This design was run with a modified .lib file in place of the original IHP SG13G2 PDK's. Gate delays, capacitances and power were changed (see the excerpt below), so these are not the results of the original IHP SG13G2. The PDK's .lef, .gds and wire RC files are unchanged.

===== src/rtl/alu_cmd_seq_pkg.sv =====
// Shared types and instruction-field helpers for the ALU command sequencer.
// Instruction word layout is {cmd, rd, ra, rb} with cmd in the MSBs.
package alu_cmd_seq_pkg;

  localparam int RA_BW = 2;

  // HALT is the all-ones command; users slice the low I_BW bits.
  localparam logic [31:0] HALT_OP = '1;

  typedef enum logic [2:0] {
    IDLE,
    FETCH,
    LOAD,
    ISSUE,
    WAIT_RES,
    DONE
  } state_t;

  // Helpers take a zero-extended instruction word so they work for any I_BW.
  function automatic logic [31:0] instr_cmd(input logic [31:0] instr);
    return instr >> (3 * RA_BW);
  endfunction

  function automatic logic [RA_BW-1:0] instr_rd(input logic [31:0] instr);
    return instr[2*RA_BW +: RA_BW];
  endfunction

  function automatic logic [RA_BW-1:0] instr_ra(input logic [31:0] instr);
    return instr[RA_BW +: RA_BW];
  endfunction

  function automatic logic [RA_BW-1:0] instr_rb(input logic [31:0] instr);
    return instr[0 +: RA_BW];
  endfunction

endpackage


===== src/rtl/alu_seq_rf.sv =====
// 4-entry register file: two combinational operand reads, one debug read,
// one synchronous write port, cleared synchronously by rst.
module alu_seq_rf
  import alu_cmd_seq_pkg::*;
#(
  parameter int D_BW = 4
) (
  input  logic             clk,
  input  logic             rst,
  input  logic             we,
  input  logic [RA_BW-1:0] wa,
  input  logic [D_BW-1:0]  wd,
  input  logic [RA_BW-1:0] ra_a,
  output logic [D_BW-1:0]  rd_a,
  input  logic [RA_BW-1:0] ra_b,
  output logic [D_BW-1:0]  rd_b,
  input  logic [RA_BW-1:0] dbg_addr,
  output logic [D_BW-1:0]  dbg_data
);

  localparam int DEPTH = 2 ** RA_BW;

  logic [D_BW-1:0] entry [DEPTH];

  for (genvar gi = 0; gi < DEPTH; gi++) begin : g_entry
    logic [D_BW-1:0] val_reg;

    always_ff @(posedge clk) begin
      if (rst) begin
        val_reg <= '0;
      end else if (we && (wa == RA_BW'(gi))) begin
        val_reg <= wd;
      end
    end

    assign entry[gi] = val_reg;
  end

  assign rd_a     = entry[ra_a];
  assign rd_b     = entry[ra_b];
  assign dbg_data = entry[dbg_addr];

endmodule


===== src/rtl/alu_cmd_seq.sv =====
// ALU command sequencer: fetches {cmd,rd,ra,rb} words, issues one ALU command
// per instruction, waits (bounded) for the result and writes it back.
module alu_cmd_seq
  import alu_cmd_seq_pkg::*;
#(
  parameter int I_BW   = 4,
  parameter int D_BW   = 4,
  parameter int PC_BW  = 4,
  parameter int TO_CYC = 8
) (
  input  logic                      clk,
  input  logic                      rst,
  input  logic                      start,
  output logic                      busy,
  output logic                      done,
  output logic                      err,
  output logic                      pm_rd,
  output logic [PC_BW-1:0]          pm_addr,
  input  logic [I_BW+3*RA_BW-1:0]   pm_data,
  output logic                      alu_en,
  output logic [I_BW-1:0]           alu_cmd,
  output logic [D_BW-1:0]           alu_da,
  output logic [D_BW-1:0]           alu_db,
  input  logic [D_BW-1:0]           alu_res,
  input  logic                      alu_vld,
  input  logic [RA_BW-1:0]          dbg_addr,
  output logic [D_BW-1:0]           dbg_data
);

  localparam int                IW       = I_BW + 3 * RA_BW;
  localparam int                CNT_BW   = (TO_CYC > 1) ? $clog2(TO_CYC) : 1;
  localparam logic [PC_BW-1:0]  PC_LAST  = '1;
  localparam logic [CNT_BW-1:0] CNT_LAST = CNT_BW'(TO_CYC - 1);
  localparam logic [I_BW-1:0]   HALT_CMD = HALT_OP[I_BW-1:0];

  state_t            state_reg;
  logic [PC_BW-1:0]  pc_reg;
  logic [PC_BW-1:0]  pm_addr_reg;
  logic [RA_BW-1:0]  rd_reg;
  logic [CNT_BW-1:0] to_cnt_reg;
  logic              err_reg;
  logic              done_reg;
  logic              alu_en_reg;
  logic [I_BW-1:0]   alu_cmd_reg;
  logic [D_BW-1:0]   alu_da_reg;
  logic [D_BW-1:0]   alu_db_reg;

  logic [I_BW-1:0]   ld_cmd;
  logic [RA_BW-1:0]  ld_ra;
  logic [RA_BW-1:0]  ld_rb;
  logic [D_BW-1:0]   rf_da;
  logic [D_BW-1:0]   rf_db;
  logic              rf_we;
  logic [PC_BW-1:0]  pc_inc;

  // Operands are read straight off pm_data in LOAD so they are ready to be
  // registered onto alu_da/alu_db for the ISSUE cycle.
  assign ld_cmd = I_BW'(instr_cmd(32'(pm_data)));
  assign ld_ra  = instr_ra(32'(pm_data));
  assign ld_rb  = instr_rb(32'(pm_data));
  assign rf_we  = (state_reg == WAIT_RES) && alu_vld;
  assign pc_inc = pc_reg + PC_BW'(1);

  alu_seq_rf #(
    .D_BW(D_BW)
  ) u_rf (
    .clk      (clk),
    .rst      (rst),
    .we       (rf_we),
    .wa       (rd_reg),
    .wd       (alu_res),
    .ra_a     (ld_ra),
    .rd_a     (rf_da),
    .ra_b     (ld_rb),
    .rd_b     (rf_db),
    .dbg_addr (dbg_addr),
    .dbg_data (dbg_data)
  );

  always_ff @(posedge clk) begin
    if (rst) begin
      state_reg   <= IDLE;
      pc_reg      <= '0;
      pm_addr_reg <= '0;
      rd_reg      <= '0;
      to_cnt_reg  <= '0;
      err_reg     <= 1'b0;
      done_reg    <= 1'b0;
      alu_en_reg  <= 1'b0;
      alu_cmd_reg <= '0;
      alu_da_reg  <= '0;
      alu_db_reg  <= '0;
    end else begin
      alu_en_reg <= 1'b0;
      done_reg   <= 1'b0;
      unique case (state_reg)
        IDLE: begin
          if (start) begin
            pc_reg      <= '0;
            pm_addr_reg <= '0;
            err_reg     <= 1'b0;
            state_reg   <= FETCH;
          end
        end
        FETCH: state_reg <= LOAD;
        LOAD: begin
          rd_reg <= instr_rd(32'(pm_data));
          if (ld_cmd == HALT_CMD) begin
            done_reg  <= 1'b1;
            state_reg <= DONE;
          end else begin
            alu_en_reg  <= 1'b1;
            alu_cmd_reg <= ld_cmd;
            alu_da_reg  <= rf_da;
            alu_db_reg  <= rf_db;
            state_reg   <= ISSUE;
          end
        end
        ISSUE: begin
          to_cnt_reg <= '0;
          state_reg  <= WAIT_RES;
        end
        WAIT_RES: begin
          // TO_CYC wait cycles are allowed; a result on the last one still counts.
          if (alu_vld) begin
            if (pc_reg == PC_LAST) begin
              done_reg  <= 1'b1;
              state_reg <= DONE;
            end else begin
              pc_reg      <= pc_inc;
              pm_addr_reg <= pc_inc;
              state_reg   <= FETCH;
            end
          end else if (to_cnt_reg == CNT_LAST) begin
            err_reg   <= 1'b1;
            done_reg  <= 1'b1;
            state_reg <= DONE;
          end else begin
            to_cnt_reg <= to_cnt_reg + CNT_BW'(1);
          end
        end
        DONE:    state_reg <= IDLE;
        default: state_reg <= IDLE;
      endcase
    end
  end

  assign busy    = (state_reg != IDLE);
  assign pm_rd   = (state_reg == FETCH);
  assign pm_addr = pm_addr_reg;
  assign done    = done_reg;
  assign err     = err_reg;
  assign alu_en  = alu_en_reg;
  assign alu_cmd = alu_cmd_reg;
  assign alu_da  = alu_da_reg;
  assign alu_db  = alu_db_reg;

endmodule


===== config.mk =====
export PLATFORM = ihp-sg13g2
export DESIGN_NAME = alu_cmd_seq
export DESIGN_NICKNAME = d
export VERILOG_FILES = /design/src/rtl/alu_cmd_seq_pkg.sv /design/src/rtl/alu_seq_rf.sv /design/src/rtl/alu_cmd_seq.sv
export SDC_FILE = /design/constraint.sdc
export NUM_CORES = 1
export LEC_CHECK = 0
export BUFFER_PORTS_ARGS = -buffer_cell sg13g2_buf_4
export CELL_PAD_IN_SITES_DETAIL_PLACEMENT = 0
export CELL_PAD_IN_SITES_GLOBAL_PLACEMENT = 1
export CORE_MARGIN = 25
export CORE_UTILIZATION = 42
export DETAILED_ROUTE_END_ITERATION = 10
export LIB_FILES = /design/modified/sg13g2_stdcell_typ_1p20V_25C.lib
export PLACE_DENSITY_LB_ADDON = 0.1
export SYNTH_ARGS = -nofsm -noshare
export SYNTH_HDL_FRONTEND = slang
export SYNTH_SLANG_ARGS = --single-unit

===== constraint.sdc =====
create_clock -name clk -period 1.88 [get_ports clk]
set_input_delay 0.376 -clock clk [delete_from_list [all_inputs] [get_ports clk]]
set_output_delay 0.376 -clock clk [all_outputs]
set_load 0.005 [all_outputs]

===== ihp-sg13g2_excerpts/config.mk =====
# Excerpt of ihp-sg13g2/config.mk
# The design's config.mk overrides what is set with ?=.
export DONT_USE_CELLS += \
sg13g2_lgcp_1 \
sg13g2_sighold \
sg13g2_slgcp_1 \
sg13g2_dfrbp_2
export CORE_MARGIN ?= 17.5
export PLACE_DENSITY ?= 0.65
export MIN_ROUTING_LAYER    ?= Metal2
export MAX_ROUTING_LAYER    ?= Metal5

===== ihp-sg13g2_excerpts/tech.lef =====
# Excerpt of ihp-sg13g2/lef/sg13g2_tech.lef
LAYER Metal2
  TYPE ROUTING ;
  DIRECTION VERTICAL ;
  PITCH 0.48 ;
  WIDTH 0.20 ;
END Metal2
LAYER Metal3
  TYPE ROUTING ;
  DIRECTION HORIZONTAL ;
  PITCH 0.42 ;
  WIDTH 0.20 ;
END Metal3
LAYER Metal4
  TYPE ROUTING ;
  DIRECTION VERTICAL ;
  PITCH 0.48 ;
  WIDTH 0.20 ;
END Metal4
LAYER Metal5
  TYPE ROUTING ;
  DIRECTION HORIZONTAL ;
  PITCH 0.42 ;
  WIDTH 0.20 ;
END Metal5
# Excerpt of ihp-sg13g2/lef/sg13g2_stdcell.lef
SITE CoreSite
  CLASS CORE ;
  SIZE 0.48 BY 3.78 ;
END CoreSite

===== ihp-sg13g2_excerpts/setRC.tcl =====
# Excerpt of ihp-sg13g2/setRC.tcl
# kohm/um and pF/um, for estimates until the routed wires are extracted.
set_layer_rc -layer Metal2 -resistance 2.53519E-03 -capacitance 1.69121E-04
set_layer_rc -layer Metal3 -resistance 1.54329E-03 -capacitance 1.82832E-04
set_layer_rc -layer Metal4 -resistance 6.31424E-04 -capacitance 1.66454E-04
set_layer_rc -layer Metal5 -resistance 6.84051E-04 -capacitance 8.57431E-05
set_wire_rc -signal -resistance 2.07259E-03 -capacitance 1.73072E-04
set_wire_rc -clock -resistance 2.48603E-03 -capacitance 1.44812E-04

===== ihp-sg13g2_excerpts/modified/cells.lib =====
/* modified .lib (not the original values) */
/* An excerpt, not the whole library; the values are the modified ones that the flow read. It holds,
   for a selection of cell families, the type with the most instances after synthesis of the first
   run. Some cells of the worst setup path after synthesis of the first run are included. Some of
   that path's arcs have their delay table, with only the index points near the path's slews and
   loads. Of an arc's conditions, only those that set its delay on the path are kept. The other
   tables are samples, cut to their first index points. Everything else is left out. */
/* /design/modified/sg13g2_stdcell_typ_1p20V_25C.lib (modified) */
library (sg13g2_stdcell_typ_1p20V_25C) {
  delay_model : table_lookup;
  capacitive_load_unit (1,pf);
  leakage_power_unit : "1pW";
  time_unit : "1ns";
  voltage_unit : "1V";
  input_threshold_pct_fall : 50;
  input_threshold_pct_rise : 50;
  nom_voltage : 1.2;
  output_threshold_pct_fall : 50;
  output_threshold_pct_rise : 50;
  slew_lower_threshold_pct_fall : 20;
  slew_lower_threshold_pct_rise : 20;
  slew_upper_threshold_pct_fall : 80;
  slew_upper_threshold_pct_rise : 80;
  power_lut_template (POWER_7x7ds1) {
    variable_1 : input_transition_time;
    variable_2 : total_output_net_capacitance;
  }
  lu_table_template (TIMING_DELAY_7x7ds1) {
    variable_1 : input_net_transition;
    variable_2 : total_output_net_capacitance;
  }
  power_lut_template (passive_POWER_7x1ds1) {
    variable_1 : input_transition_time;
  }
  cell (sg13g2_a21oi_1) {
    area : 9.072;
    cell_leakage_power : 246.126;
    pin (Y) {
      direction : "output";
      function : "!((A1*A2)+B1)";
      max_capacitance : 0.3;
      timing () {
        related_pin : "A1";
        timing_sense : negative_unate;
        timing_type : combinational;
        cell_rise (TIMING_DELAY_7x7ds1) {
          index_1 ("0.0186, 0.0966");
          index_2 ("0.001, 0.0234");
          values ( \
            "0.0520703, 0.19836", \
            "0.0806391, 0.23439" \
          );
        }
      }
      internal_power () {
        related_pin : "B1";
        rise_power (POWER_7x7ds1) {
          index_1 ("0.0186, 0.0966, 0.174");
          index_2 ("0.001, 0.0234");
          values ( \
            "0.00319693, 0.00383479", \
            "0.00311219, 0.00348001", \
            "0.00333172, 0.00337089" \
          );
        }
      }
    }
    pin (A1) {
      direction : "input";
      capacitance : 0.0029235;
    }
    pin (A2) {
      direction : "input";
      capacitance : 0.00295801;
    }
    pin (B1) {
      direction : "input";
      capacitance : 0.00279194;
    }
  }
  cell (sg13g2_and2_1) {
    area : 9.072;
    cell_leakage_power : 320.631;
    pin (X) {
      direction : "output";
      function : "(A*B)";
      max_capacitance : 0.3;
    }
    pin (A) {
      direction : "input";
      capacitance : 0.00249171;
    }
    pin (B) {
      direction : "input";
      capacitance : 0.0024854;
    }
  }
  cell (sg13g2_and2_2) {
    area : 10.8864;
    pin (X) {
      direction : "output";
      function : "(A*B)";
      max_capacitance : 0.6;
      timing () {
        related_pin : "B";
        timing_sense : positive_unate;
        timing_type : combinational;
        cell_rise (TIMING_DELAY_7x7ds1) {
          index_1 ("0.0186, 0.0966");
          index_2 ("0.001, 0.0468");
          values ( \
            "0.0907008, 0.172429", \
            "0.125985, 0.208454" \
          );
        }
      }
    }
    pin (A) {
      direction : "input";
      capacitance : 0.00248787;
    }
    pin (B) {
      direction : "input";
      capacitance : 0.00250216;
    }
  }
  cell (sg13g2_buf_1) {
    area : 7.2576;
    cell_leakage_power : 187.539;
    pin (X) {
      direction : "output";
      function : "A";
      max_capacitance : 0.3;
      timing () {
        related_pin : "A";
        timing_sense : positive_unate;
        timing_type : combinational;
        cell_rise (TIMING_DELAY_7x7ds1) {
          index_1 ("0.0186, 0.0966");
          index_2 ("0.001, 0.0234, 0.039");
          values ( \
            "0.0750484, 0.174126, 0.239925", \
            "0.125291, 0.225334, 0.291241" \
          );
        }
      }
    }
    pin (A) {
      direction : "input";
      capacitance : 0.00244446;
    }
  }
  cell (sg13g2_dfrbpq_1) {
    area : 48.9888;
    cell_leakage_power : 1082.29;
    pin (Q) {
      direction : "output";
      function : "IQ";
      max_capacitance : 0.3;
      timing () {
        related_pin : "CLK";
        timing_sense : non_unate;
        timing_type : rising_edge;
        cell_rise (TIMING_DELAY_7x7ds1) {
          index_1 ("0.0186, 0.0966");
          index_2 ("0.001, 0.0234, 0.039");
          values ( \
            "0.182885, 0.259221, 0.3099", \
            "0.226843, 0.303851, 0.354667" \
          );
        }
      }
    }
    pin (CLK) {
      direction : "input";
      capacitance : 0.0034344;
      internal_power () {
        rise_power (passive_POWER_7x1ds1) {
          index_1 ("0.0186, 0.0966");
          values ( \
            "0.0100526, 0.00970106" \
          );
        }
      }
    }
    pin (D) {
      direction : "input";
      capacitance : 0.00176033;
    }
    pin (RESET_B) {
      direction : "input";
      capacitance : 0.00630746;
    }
    ff (IQ,IQN) {
      clear : "RESET_B'";
      clocked_on : "CLK";
      next_state : "D";
    }
  }
  cell (sg13g2_inv_1) {
    area : 5.4432;
    cell_leakage_power : 88.2045;
    pin (Y) {
      direction : "output";
      function : "!(A)";
      max_capacitance : 0.3;
      timing () {
        related_pin : "A";
        timing_sense : negative_unate;
        timing_type : combinational;
        cell_rise (TIMING_DELAY_7x7ds1) {
          index_1 ("0.0186, 0.0966, 0.174");
          index_2 ("0.001, 0.0234");
          values ( \
            "0.0250889, 0.103574", \
            "0.0485967, 0.155402", \
            "0.0603403, 0.196457" \
          );
        }
      }
    }
    pin (A) {
      direction : "input";
      capacitance : 0.00321154;
    }
  }
  cell (sg13g2_mux2_1) {
    area : 18.144;
    cell_leakage_power : 413.85;
    pin (X) {
      direction : "output";
      function : "(!S*A0)+(S*A1)";
      max_capacitance : 0.3;
      timing () {
        related_pin : "S";
        timing_sense : negative_unate;
        timing_type : combinational;
        when : "(A0 * !A1)";
        cell_rise (TIMING_DELAY_7x7ds1) {
          index_1 ("0.3294, 0.6408");
          index_2 ("0.001, 0.0234");
          values ( \
            "0.274576, 0.370326", \
            "0.33067, 0.426748" \
          );
        }
      }
      internal_power () {
        related_pin : "S";
        rise_power (POWER_7x7ds1) {
          index_1 ("0.0186, 0.0966, 0.174");
          index_2 ("0.001, 0.0234, 0.039");
          values ( \
            "0.0119813, 0.0124837, 0.01252", \
            "0.0118608, 0.0123377, 0.0124148", \
            "0.0118196, 0.012203, 0.0122844" \
          );
        }
      }
    }
    pin (A0) {
      direction : "input";
      capacitance : 0.00325324;
    }
    pin (A1) {
      direction : "input";
      capacitance : 0.00337499;
    }
    pin (S) {
      direction : "input";
      capacitance : 0.00590886;
    }
  }
  cell (sg13g2_nand2_1) {
    area : 7.2576;
    cell_leakage_power : 231.55;
    pin (Y) {
      direction : "output";
      function : "!(A*B)";
      max_capacitance : 0.3;
    }
    pin (A) {
      direction : "input";
      capacitance : 0.00303023;
    }
    pin (B) {
      direction : "input";
      capacitance : 0.00312703;
    }
  }
  cell (sg13g2_nand4_1) {
    area : 10.8864;
    pin (Y) {
      direction : "output";
      function : "!(A*B*C*D)";
      max_capacitance : 0.3;
      timing () {
        related_pin : "D";
        timing_sense : negative_unate;
        timing_type : combinational;
        cell_fall (TIMING_DELAY_7x7ds1) {
          index_1 ("0.0186, 0.0966");
          index_2 ("0.001, 0.0234, 0.039, 0.0648");
          values ( \
            "0.142685, 0.448731, 0.659515, 1.0071", \
            "0.187126, 0.498774, 0.710179, 1.05917" \
          );
        }
      }
    }
    pin (A) {
      direction : "input";
      capacitance : 0.00301458;
    }
    pin (B) {
      direction : "input";
      capacitance : 0.00316086;
    }
    pin (C) {
      direction : "input";
      capacitance : 0.00318052;
    }
    pin (D) {
      direction : "input";
      capacitance : 0.00314931;
    }
  }
  cell (sg13g2_nor2b_1) {
    area : 9.072;
    cell_leakage_power : 269.634;
    pin (Y) {
      direction : "output";
      function : "!(A+!B_N)";
      max_capacitance : 0.3;
      timing () {
        related_pin : "B_N";
        timing_sense : positive_unate;
        timing_type : combinational;
        cell_rise (TIMING_DELAY_7x7ds1) {
          index_1 ("0.0186, 0.0966");
          index_2 ("0.001, 0.0234");
          values ( \
            "0.0754851, 0.213359", \
            "0.1107, 0.248834" \
          );
        }
      }
    }
    pin (A) {
      direction : "input";
      capacitance : 0.00362512;
    }
    pin (B_N) {
      direction : "input";
      capacitance : 0.00280975;
    }
  }
  cell (sg13g2_o21ai_1) {
    area : 9.072;
    cell_leakage_power : 254.546;
    pin (Y) {
      direction : "output";
      function : "!((A1+A2)*B1)";
      max_capacitance : 0.3;
      timing () {
        related_pin : "A1";
        timing_sense : negative_unate;
        timing_type : combinational;
        cell_rise (TIMING_DELAY_7x7ds1) {
          index_1 ("0.0186, 0.0966, 0.174");
          index_2 ("0.001, 0.0234, 0.039");
          values ( \
            "0.0942465, 0.315314, 0.466687", \
            "0.134441, 0.361005, 0.512778", \
            "0.160576, 0.400109, 0.552437" \
          );
        }
      }
    }
    pin (A1) {
      direction : "input";
      capacitance : 0.00377614;
    }
    pin (A2) {
      direction : "input";
      capacitance : 0.00374147;
    }
    pin (B1) {
      direction : "input";
      capacitance : 0.00359479;
    }
  }
  cell (sg13g2_or4_1) {
    area : 14.5152;
    cell_leakage_power : 270.558;
    pin (X) {
      direction : "output";
      function : "(A+B+C+D)";
      max_capacitance : 0.3;
      timing () {
        related_pin : "A";
        timing_sense : positive_unate;
        timing_type : combinational;
        cell_rise (TIMING_DELAY_7x7ds1) {
          index_1 ("0.0186, 0.0966, 0.174");
          index_2 ("0.001, 0.0234, 0.039");
          values ( \
            "0.0925435, 0.187952, 0.248485", \
            "0.151563, 0.246762, 0.307316", \
            "0.192347, 0.289237, 0.349571" \
          );
        }
      }
    }
    pin (A) {
      direction : "input";
      capacitance : 0.00261373;
    }
    pin (B) {
      direction : "input";
      capacitance : 0.00252212;
    }
    pin (C) {
      direction : "input";
      capacitance : 0.00248903;
    }
    pin (D) {
      direction : "input";
      capacitance : 0.00240611;
    }
  }
  cell (sg13g2_tiehi) {
    area : 7.2576;
    cell_leakage_power : 111.487;
    pin (L_HI) {
      direction : "output";
      function : "1";
    }
  }
}

Results with the modified .lib:
# Word level (Yosys, flattened, before mapping)
# Cells that the tools add are included.
# totals
ff_bits	43
inputBits	20
out_inout_bits	25
elab_cells	89
# op_classes
addsub	2
order_cmp	3
eq_ne	17
mux	32
bitwise_logic	5
reduce_logical	16
# op_table
cell	count
$mux W4	9
$bmux W4 S2	3
$mux W3	7
$pmux W3 S5	1
$ne A2 B2 Y1 const B	5
$ge A3 B3 Y1 const B	3
$not A2 Y3	3
$eq A4 B4 Y1 const B	2
$mux W1	8
$pmux W4 S2	1
$reduce_and A4 Y1	2
$eq A3 B2 Y1 const B	2
$eq A3 B3 Y1 const B	2
$pmux W3 S2	1
$logic_and A1 B1 Y1	5
$add A4 B1 Y4 const B	1
$eq A2 B2 Y1 const B	2
$pmux W1 S2	2
$reduce_and A2 Y1	2
$reduce_bool A2 Y1	2
$add A3 B1 Y3 const B	1
$eq A3 B1 Y1 const B	1
$logic_not A3 Y1	1
$ne A3 B2 Y1 const B	1
7 further kinds	8

# Longest topological paths before layout
# Gate-level depths: netlist of the first run.
# logic_depth
word_depth	4
mapped_depth	6
depth_no_buf	4

# By module
# Synthesis of the first run repeated with hierarchy kept, for this count alone.
# hier_totals
hier_cells	219
area_unflattened_um2	4314.6
# by_module_without_submodules
mod	n_inst	cells_per_inst	area_per_inst_um2	seq_area_each_um2
alu_cmd_seq	1	138	2478.4	1322.7
alu_seq_rf	1	81	1836.2	783.8

# Least setup slack after synthesis of the first run
# Ideal clock, no wire load.
# synth_timing
path_kind	in2reg
startpoint	in alu_vld
endpoint	reg u_rf.g_entry[1].val_reg[0]
t_arrival_ps	1345
t_required_ps	1727
slack_ps	383
cell_stages	4
n_path_buf	0
path_cell_list	and2_2 -> nand4_1 -> mux2_1 -> nor2b_1
# synth_between
elab_chain_cells	2
# synth_lines
item	line_no	text
start, declared	alu_cmd_seq.sv:25	input logic alu_vld,
$logic_and A1 B1 Y1	alu_cmd_seq.sv:61	assign rf_we = (state_reg == WAIT_RES) && alu_vld;
$logic_and A1 B1 Y1	alu_seq_rf.sv:31	end else if (we && (wa == RA_BW'(gi))) begin
end signal, assigned	alu_seq_rf.sv:32	val_reg <= wd;
end, declared	alu_seq_rf.sv:26	logic [D_BW-1:0] val_reg;
# No other way between the ends.
# A chain may end at the register's enable or synchronous reset.

# Worst setup path after layout of the first run
# layout_timing
startpoint	reg state_reg[0]
endpoint	out pm_rd
# layout_between
elab_chain_cells	1
# layout_lines
item	line_no	text
start, declared	alu_cmd_seq.sv:36	state_t state_reg;
start signal, assigned	alu_cmd_seq.sv:82	state_reg <= IDLE;
start signal, assigned	alu_cmd_seq.sv:102	state_reg <= FETCH;
start signal, assigned	alu_cmd_seq.sv:105	FETCH: state_reg <= LOAD;
$eq A3 B1 Y1	alu_cmd_seq.sv:149	assign pm_rd = (state_reg == FETCH);
end, declared	alu_cmd_seq.sv:17	output logic pm_rd,
# No other way between the ends.

# Cells and area after synthesis of the first run, for the excerpt's cell types
# synth_cells_by_type
cell_type	count	area_um2
dfrbpq_1	43	2106.5
a21oi_1	25	226.8
nand2_1	24	174.2
nor2b_1	16	145.2
mux2_1	13	235.9
inv_1	11	59.9
buf_1	9	65.3
o21ai_1	8	72.6
nand4_1	3	32.7
and2_1	3	27.2
or4_1	2	29.0
and2_2	1	10.9
tiehi	1	7.3
types not in the excerpt (17)	66	1005.1
all cells	225	4198.5

# Worst setup path after synthesis of the first run, arc by arc
# Ideal clock, no wire load.
# synth_launch
path_kind	in2reg
port_arrival_ns	0.3760
# synth_arcs
cell_type	pins	edges	input_slew_ns	load_pF	arc_delay_ns
and2_2	B -> X	rise -> rise	0.0000	0.0098	0.0980
nand4_1	D -> Y	rise -> fall	0.0416	0.0234	0.4637
mux2_1	S -> X	fall -> rise	0.4909	0.0028	0.3116
nor2b_1	B_N -> Y	rise -> rise	0.0523	0.0018	0.0953
# synth_path_end
t_arrival_ns	1.3446
t_required_ns	1.7274
slack_ns	0.3827

Results with the modified .lib:
==> flow_summary.json, run 1 <==
{
  "arrival_ns": 1.32,
  "coreArea_um2": 9770,
  "totalWireLength_um": 7560,
  "die_w_um": 150,
  "grt_pass1_vias": 1935,
  "fin_crit_sh_pct": 90.3,
  "synthesis.area_um2": 4200,
  "synth_simple_gate_area_share_pct": 20.3,
  "grt_max_degree": 9,
  "drive_gt1_share_pct": 18.6,
  "cp-start-kind": "register",
  "die_h_um": 150,
  "relSlewSlack_pct": 83.8,
  "clockBufferDepth": 2,
  "max-cap-violations": 0,
  "p_leak_nw": 581,
  "drv_slew": 0,
  "synth_cells": 225,
  "ctsHoldBuffers": 0,
  "layout_commonest_cell": "buf_4",
  "crit_path_max_fanout": 7,
  "fmaxAchievable_mhz": 589,
  "drt_iter0_markers": 84,
  "comb_power_share_pct": 9.9,
  "power_per_cell_area_nw_per_um2": 329,
  "portBuffers": 44,
  "tns_ns": 0,
  "largest_reg_flops": 16,
  "htreeDepth": 3,
  "insertion_delay_ns": 0.38,
  "worstSetupStartpoint": "state_reg[0]",
  "setup_ws_ns": 0.183,
  "cts_sinks": 43,
  "ios": 45,
  "cts_root_buf": "buf_4",
  "ant_nets": 0,
  "status": "finished clean",
  "seq_area_frac_synth_pct": 50.2,
  "dr_wl_metal3_um": 3780,
  "critPathKind": "register to output pin",
  "vias_per_cell": 5.29,
  "path_clk_slew_ns": 0.08,
  "max_slew.worst_pin.slew_ns": 0.406,
  "place_congestion": 0.533,
  "tap_cells": 0,
  "netSwitchingPower_uw": 323,
  "use_metal3_pct": 8.71,
  "vias": 1736,
  "hpwl_um": 6130,
  "die-area_um2": 22500,
  "grt_pass1_wl_um": 12000,
  "reg2reg_from": "state_reg[1]",
  "hold_violations": 0,
  "grt_use_total_pct": 4.94,
  "synth_comb_area_leader": "simple AND/OR/NAND/NOR gates",
  "cts_tree": "done",
  "synthToLayoutAreaGrowth_pct": 26.4,
  "muxShareOfSynthArea_pct": 16.5,
  "antenna_found_initial": 0,
  "switching_share_pct": 18.5,
  "rsz0062_at_grt": "no",
  "fin_skew_ns": 0.00778,
  "power.share.sequential_pct": 65.4,
  "use_metal2_pct": 11.3,
  "finalSetupViolations": 0,
  "final_nets": 345,
  "yosysUniqueCellTypes": 30,
  "cts_buffers": 9,
  "firstDrtPassIters": 4,
  "busiest_layer": "Metal2",
  "drv_fanout": 0,
  "synth_warnings": 1,
  "initial_core_util_pct": 43.0,
  "hold_class": "input port to register",
  "critPathRequiredTime_ns": 1.50,
  "power.share.clock_pct": 24.7,
  "peakVddDrop_uv": 3850,
  "pre_cts_ws_ns": 0.217,
  "overflow": 0,
  "diodes": 0,
  "final_cell_mix": "53 x buf_4, 43 x tiehi, 42 x dfrbpq_1",
  "use_metal4_pct": 0,
  "max_stage_delay_ns": 0.30,
  "post-route-min-period_ns": 1.70,
  "synth_compound_area_share_pct": 8.43,
  "synth_seq_cells": 43,
  "wl_per_cell_um": 23.0,
  "route.metal4.wl_um": 73,
  "cp-end-kind": "output pin",
  "postLayoutCoreUtil_pct": 54.4,
  "cts_setup_buffers": 0,
  "metal2_length_um": 3710,
  "hold_start": "start",
  "cp_slowest_cell": "dfrbpq_2",
  "syn_area_per_cell_um2": 18.7,
  "synthXorXnorAreaFrac_pct": 0,
  "rows": 26,
  "route.detailed.drc": 0,
  "path_cells": "buf_2 > inv_1 > nor3_1 > buf_4",
  "internal_power_mw": 1.42
}
## final timing paths
| kind | slack (ns) | depth (start not counted) | end |
|---|---|---|---|
| worst max-delay path | 0.18 | 4 | pm_rd |
| worst min-delay path | 0.24 | 2 | err |
| worst max register to register | 0.33 | 4 | u_rf.g_entry[2].val_reg[0] |
| worst min register to register | 0.39 | 2 | err |
## metrics by stage
step	power, mW	instance area (um2)	hold WS [ns]	cells
after floorplan	1.28	4500	0.334	267
after global placement	1.34	5140	0.365	314
after detailed placement	1.34	5140	0.368	314
after CTS	1.76	5300	0.223	328
after global routing	1.82	5310	0.209	328
final	1.74	5310	0.238	328
## cells in the mapped netlist
cell type | n | area, um2
dfrbpq_1 | 43 | 2110
a21oi_1 | 25 | 227
nand2_1 | 24 | 174
nor2b_1 | 16 | 145
nand2b_1 | 15 | 136
mux2_1 | 13 | 236
mux4_1 | 12 | 457
inv_1 | 11 | 59.9
buf_1 | 9 | 65.3
nor3_1 | 9 | 81.6
nor2_1 | 8 | 58.1
o21ai_1 | 8 | 72.6
buf_2 | 4 | 36.3
nand3_1 | 4 | 36.3
a221oi_1 | 3 | 43.5
and2_1 | 3 | 27.2
nand4_1 | 3 | 32.7
or2_1 | 2 | 18.1
or4_1 | 2 | 29.0
a22oi_1 | 1 | 10.8
and2_2 | 1 | 10.9
and4_1 | 1 | 14.5
buf_8 | 1 | 23.6
nand2b_2 | 1 | 14.5
nand3b_1 | 1 | 12.7
nor2_2 | 1 | 10.9
nor3_2 | 1 | 16.3
nor4_2 | 1 | 21.8
or3_1 | 1 | 12.7
tiehi | 1 | 7.26
## worst max-delay path: cells and delay by family, from the launching register on
family,cells,cell delay (ns)
flip-flops,1,0.30
AND/OR/NAND/NOR,1,0.17
buffers and inverters,3,0.47
## power by group through the flow
stage	Combinational, mW	Sequential (mW)	Clock, mW
6_report	0.173	1.14	0.431
5_1_grt	0.189	1.14	0.493
4_1_cts	0.173	1.14	0.449
3_5_place_dp	0.173	1.16	0
3_3_place_gp	0.171	1.16	0
2_1_floorplan	0.115	1.16	0
## kinds of logic after synthesis
logic type             count (synthesis)
AND/OR/NAND/NOR                       94
flip-flops                            43
AO/OA/AOI/OAI                         37
multiplexers                          25
buffers and inverters                 25
other                                  1
## per-layer routing
layer / part of all wire [%] / vias to the layer above
Metal1: - / 996
Metal2: 49 / 730
Metal3: 50 / 10
Metal4: 0.97 / 0
Metal5: 0 / -
## cell type report
cell class | count | area [um2]
repair buffers | 61 | 764
clock buffers | 9 | 131
multi-input cells | 156 | 1910
clock inverters | 5 | 27.2
flip-flops and latches | 43 | 2110
tie cells | 43 | 312
fillers | 558 | 4460
inverters | 11 | 59.9
## timing repair
action	4_1_cts	5_1_grt
endpoints found under the setup margin	0	2
gates resized for setup	0	3
hold endpoints to repair	0	0
Power figures use the tool's default switching activity.
==> inputs of run 2 (changes only) <==
- clock period: 1.88 -> 2.2 ns (I/O delays scaled with it)
Results with the modified .lib:
==> flow_summary.json, run 2 (synthesized netlist as in run 1, its figures left out) <==
{
  "postLayoutCoreUtil_pct": 54.2,
  "hold_start": "rst",
  "initial_core_util_pct": 43.0,
  "max-cap-violations": 0,
  "crit_path_max_fanout": 7,
  "rows": 26,
  "critPathKind": "register to output pin",
  "pre_cts_ws_ns": 0.461,
  "final_nets": 344,
  "grt_use_total_pct": 4.80,
  "path_clk_slew_ns": 0.07,
  "fill_cells": 553,
  "p_leak_nw": 586,
  "critPathRequiredTime_ns": 1.76,
  "largest_reg_flops": 16,
  "clockBufferDepth": 2,
  "grt_pass1_vias": 1892,
  "regArea_um2": 2110,
  "ctsHoldBuffers": 0,
  "drv_fanout": 0,
  "critPathBufInv": 3,
  "grt_pass1_wl_um": 11800,
  "fin_skew_ns": 0.00720,
  "synthToLayoutAreaGrowth_pct": 26.0,
  "firstDrtPassIters": 4,
  "fin_crit_sh_pct": 86.7,
  "drt_iter0_markers": 81,
  "peakVddDrop_uv": 8400,
  "cts_buffers": 9,
  "path_cells": "buf_1 > inv_1 > nor3_1 > buf_4",
  "reg2reg_from": "state_reg[1]",
  "drive_gt1_share_pct": 17.7,
  "ant_nets": 0,
  "hold_class": "input port to register",
  "overflow": 0,
  "route.detailed.drc": 0,
  "antenna_found_initial": 0,
  "cts_setup_buffers": 0,
  "finalSetupViolations": 0,
  "die-area_um2": 22500,
  "post-route-min-period_ns": 1.91,
  "hpwl_um": 6050,
  "cts_sinks": 43,
  "dr_wl_metal3_um": 3690,
  "cts_root_buf": "buf_4",
  "arrival_ns": 1.47,
  "status": "finished clean",
  "worstSetupStartpoint": "state_reg[0]",
  "power_per_cell_area_nw_per_um2": 281,
  "cp-start-kind": "register",
  "vias": 1753,
  "drv_slew": 0,
  "ios": 45,
  "rsz0062_at_grt": "no",
  "fmaxAchievable_mhz": 524,
  "final_cell_mix": "53 x buf_4, 43 x dfrbpq_1, 43 x tiehi",
  "metal2_length_um": 3710,
  "hold_violations": 0,
  "totalWireLength_um": 7440,
  "post_cts_resized": 0,
  "insertion_delay_ns": 0.38,
  "max_stage_delay_ns": 0.33,
  "die_h_um": 150,
  "cts_tree": "done",
  "wl_per_cell_um": 22.8,
  "coreArea_um2": 9770,
  "total_power_mw": 1.49,
  "route.metal4.wl_um": 40,
  "tns_ns": 0,
  "max_slew.worst_pin.slew_ns": 0.380,
  "cp_top_family": "buffers and inverters",
  "grt_max_degree": 9,
  "layout_commonest_cell": "buf_4",
  "diodes": 0,
  "die_w_um": 150,
  "cp_slowest_cell": "dfrbpq_1",
  "vias_per_cell": 5.36,
  "htreeDepth": 3,
  "place_congestion": 0.534,
  "portBuffers": 44,
  "cp-end-kind": "output pin",
  "relSlewSlack_pct": 84.8,
  "setup_ws_ns": 0.293,
  "multi_input_area_um2": 1900,
  "tap_cells": 0
}
-- run 2: cell count changes in the layout (fill, tap and decap cells not counted), sizes merged --
cell,delta
buf,-1
-- run 2: worst paths after layout --
| check | endpoint | slack, ns | depth (start not counted) |
|---|---|---|---|
| worst max-delay path | pm_rd | 0.29 | 4 |
| worst min-delay path | done | 0.28 | 2 |
| worst min register to register | err | 0.39 | 2 |
| worst max register to register | alu_db[2] | 0.58 | 5 |
-- run 2: per-layer routing --
layer | global-route usage, % | vias to the layer above | share of wire, %
Metal1 | - | 990 | -
Metal5 | 0 | - | 0
Metal2 | 10.8 | 752 | 50
Metal4 | 0 | 0 | 0.54
Metal3 | 8.58 | 11 | 50
-- run 2: final cells by class --
type	instances	share of cell area (%)
clock buffers	9	2.47
clock inverters	5	0.514
inverters	11	1.13
multi-input cells	156	35.9
flip-flops and latches	43	39.8
tie cells	43	5.90
repair buffers	60	14.3
-- run 2: power breakdown --
group | internal [mW] | switching [mW] | total, mW
registers | 0.964 | 0.00896 | 0.973
clock network | 0.166 | 0.201 | 0.367
logic | 0.0825 | 0.0641 | 0.147
-- run 2: through the flow --
stage               hold WS (ns)  cell area [um2]  instances
CTS                        0.277             5290        327
detailed placement         0.372             5130        313
finish                     0.279             5290        327
global route               0.264             5290        327
floorplan                  0.334             4500        267
global placement           0.364             5130        313
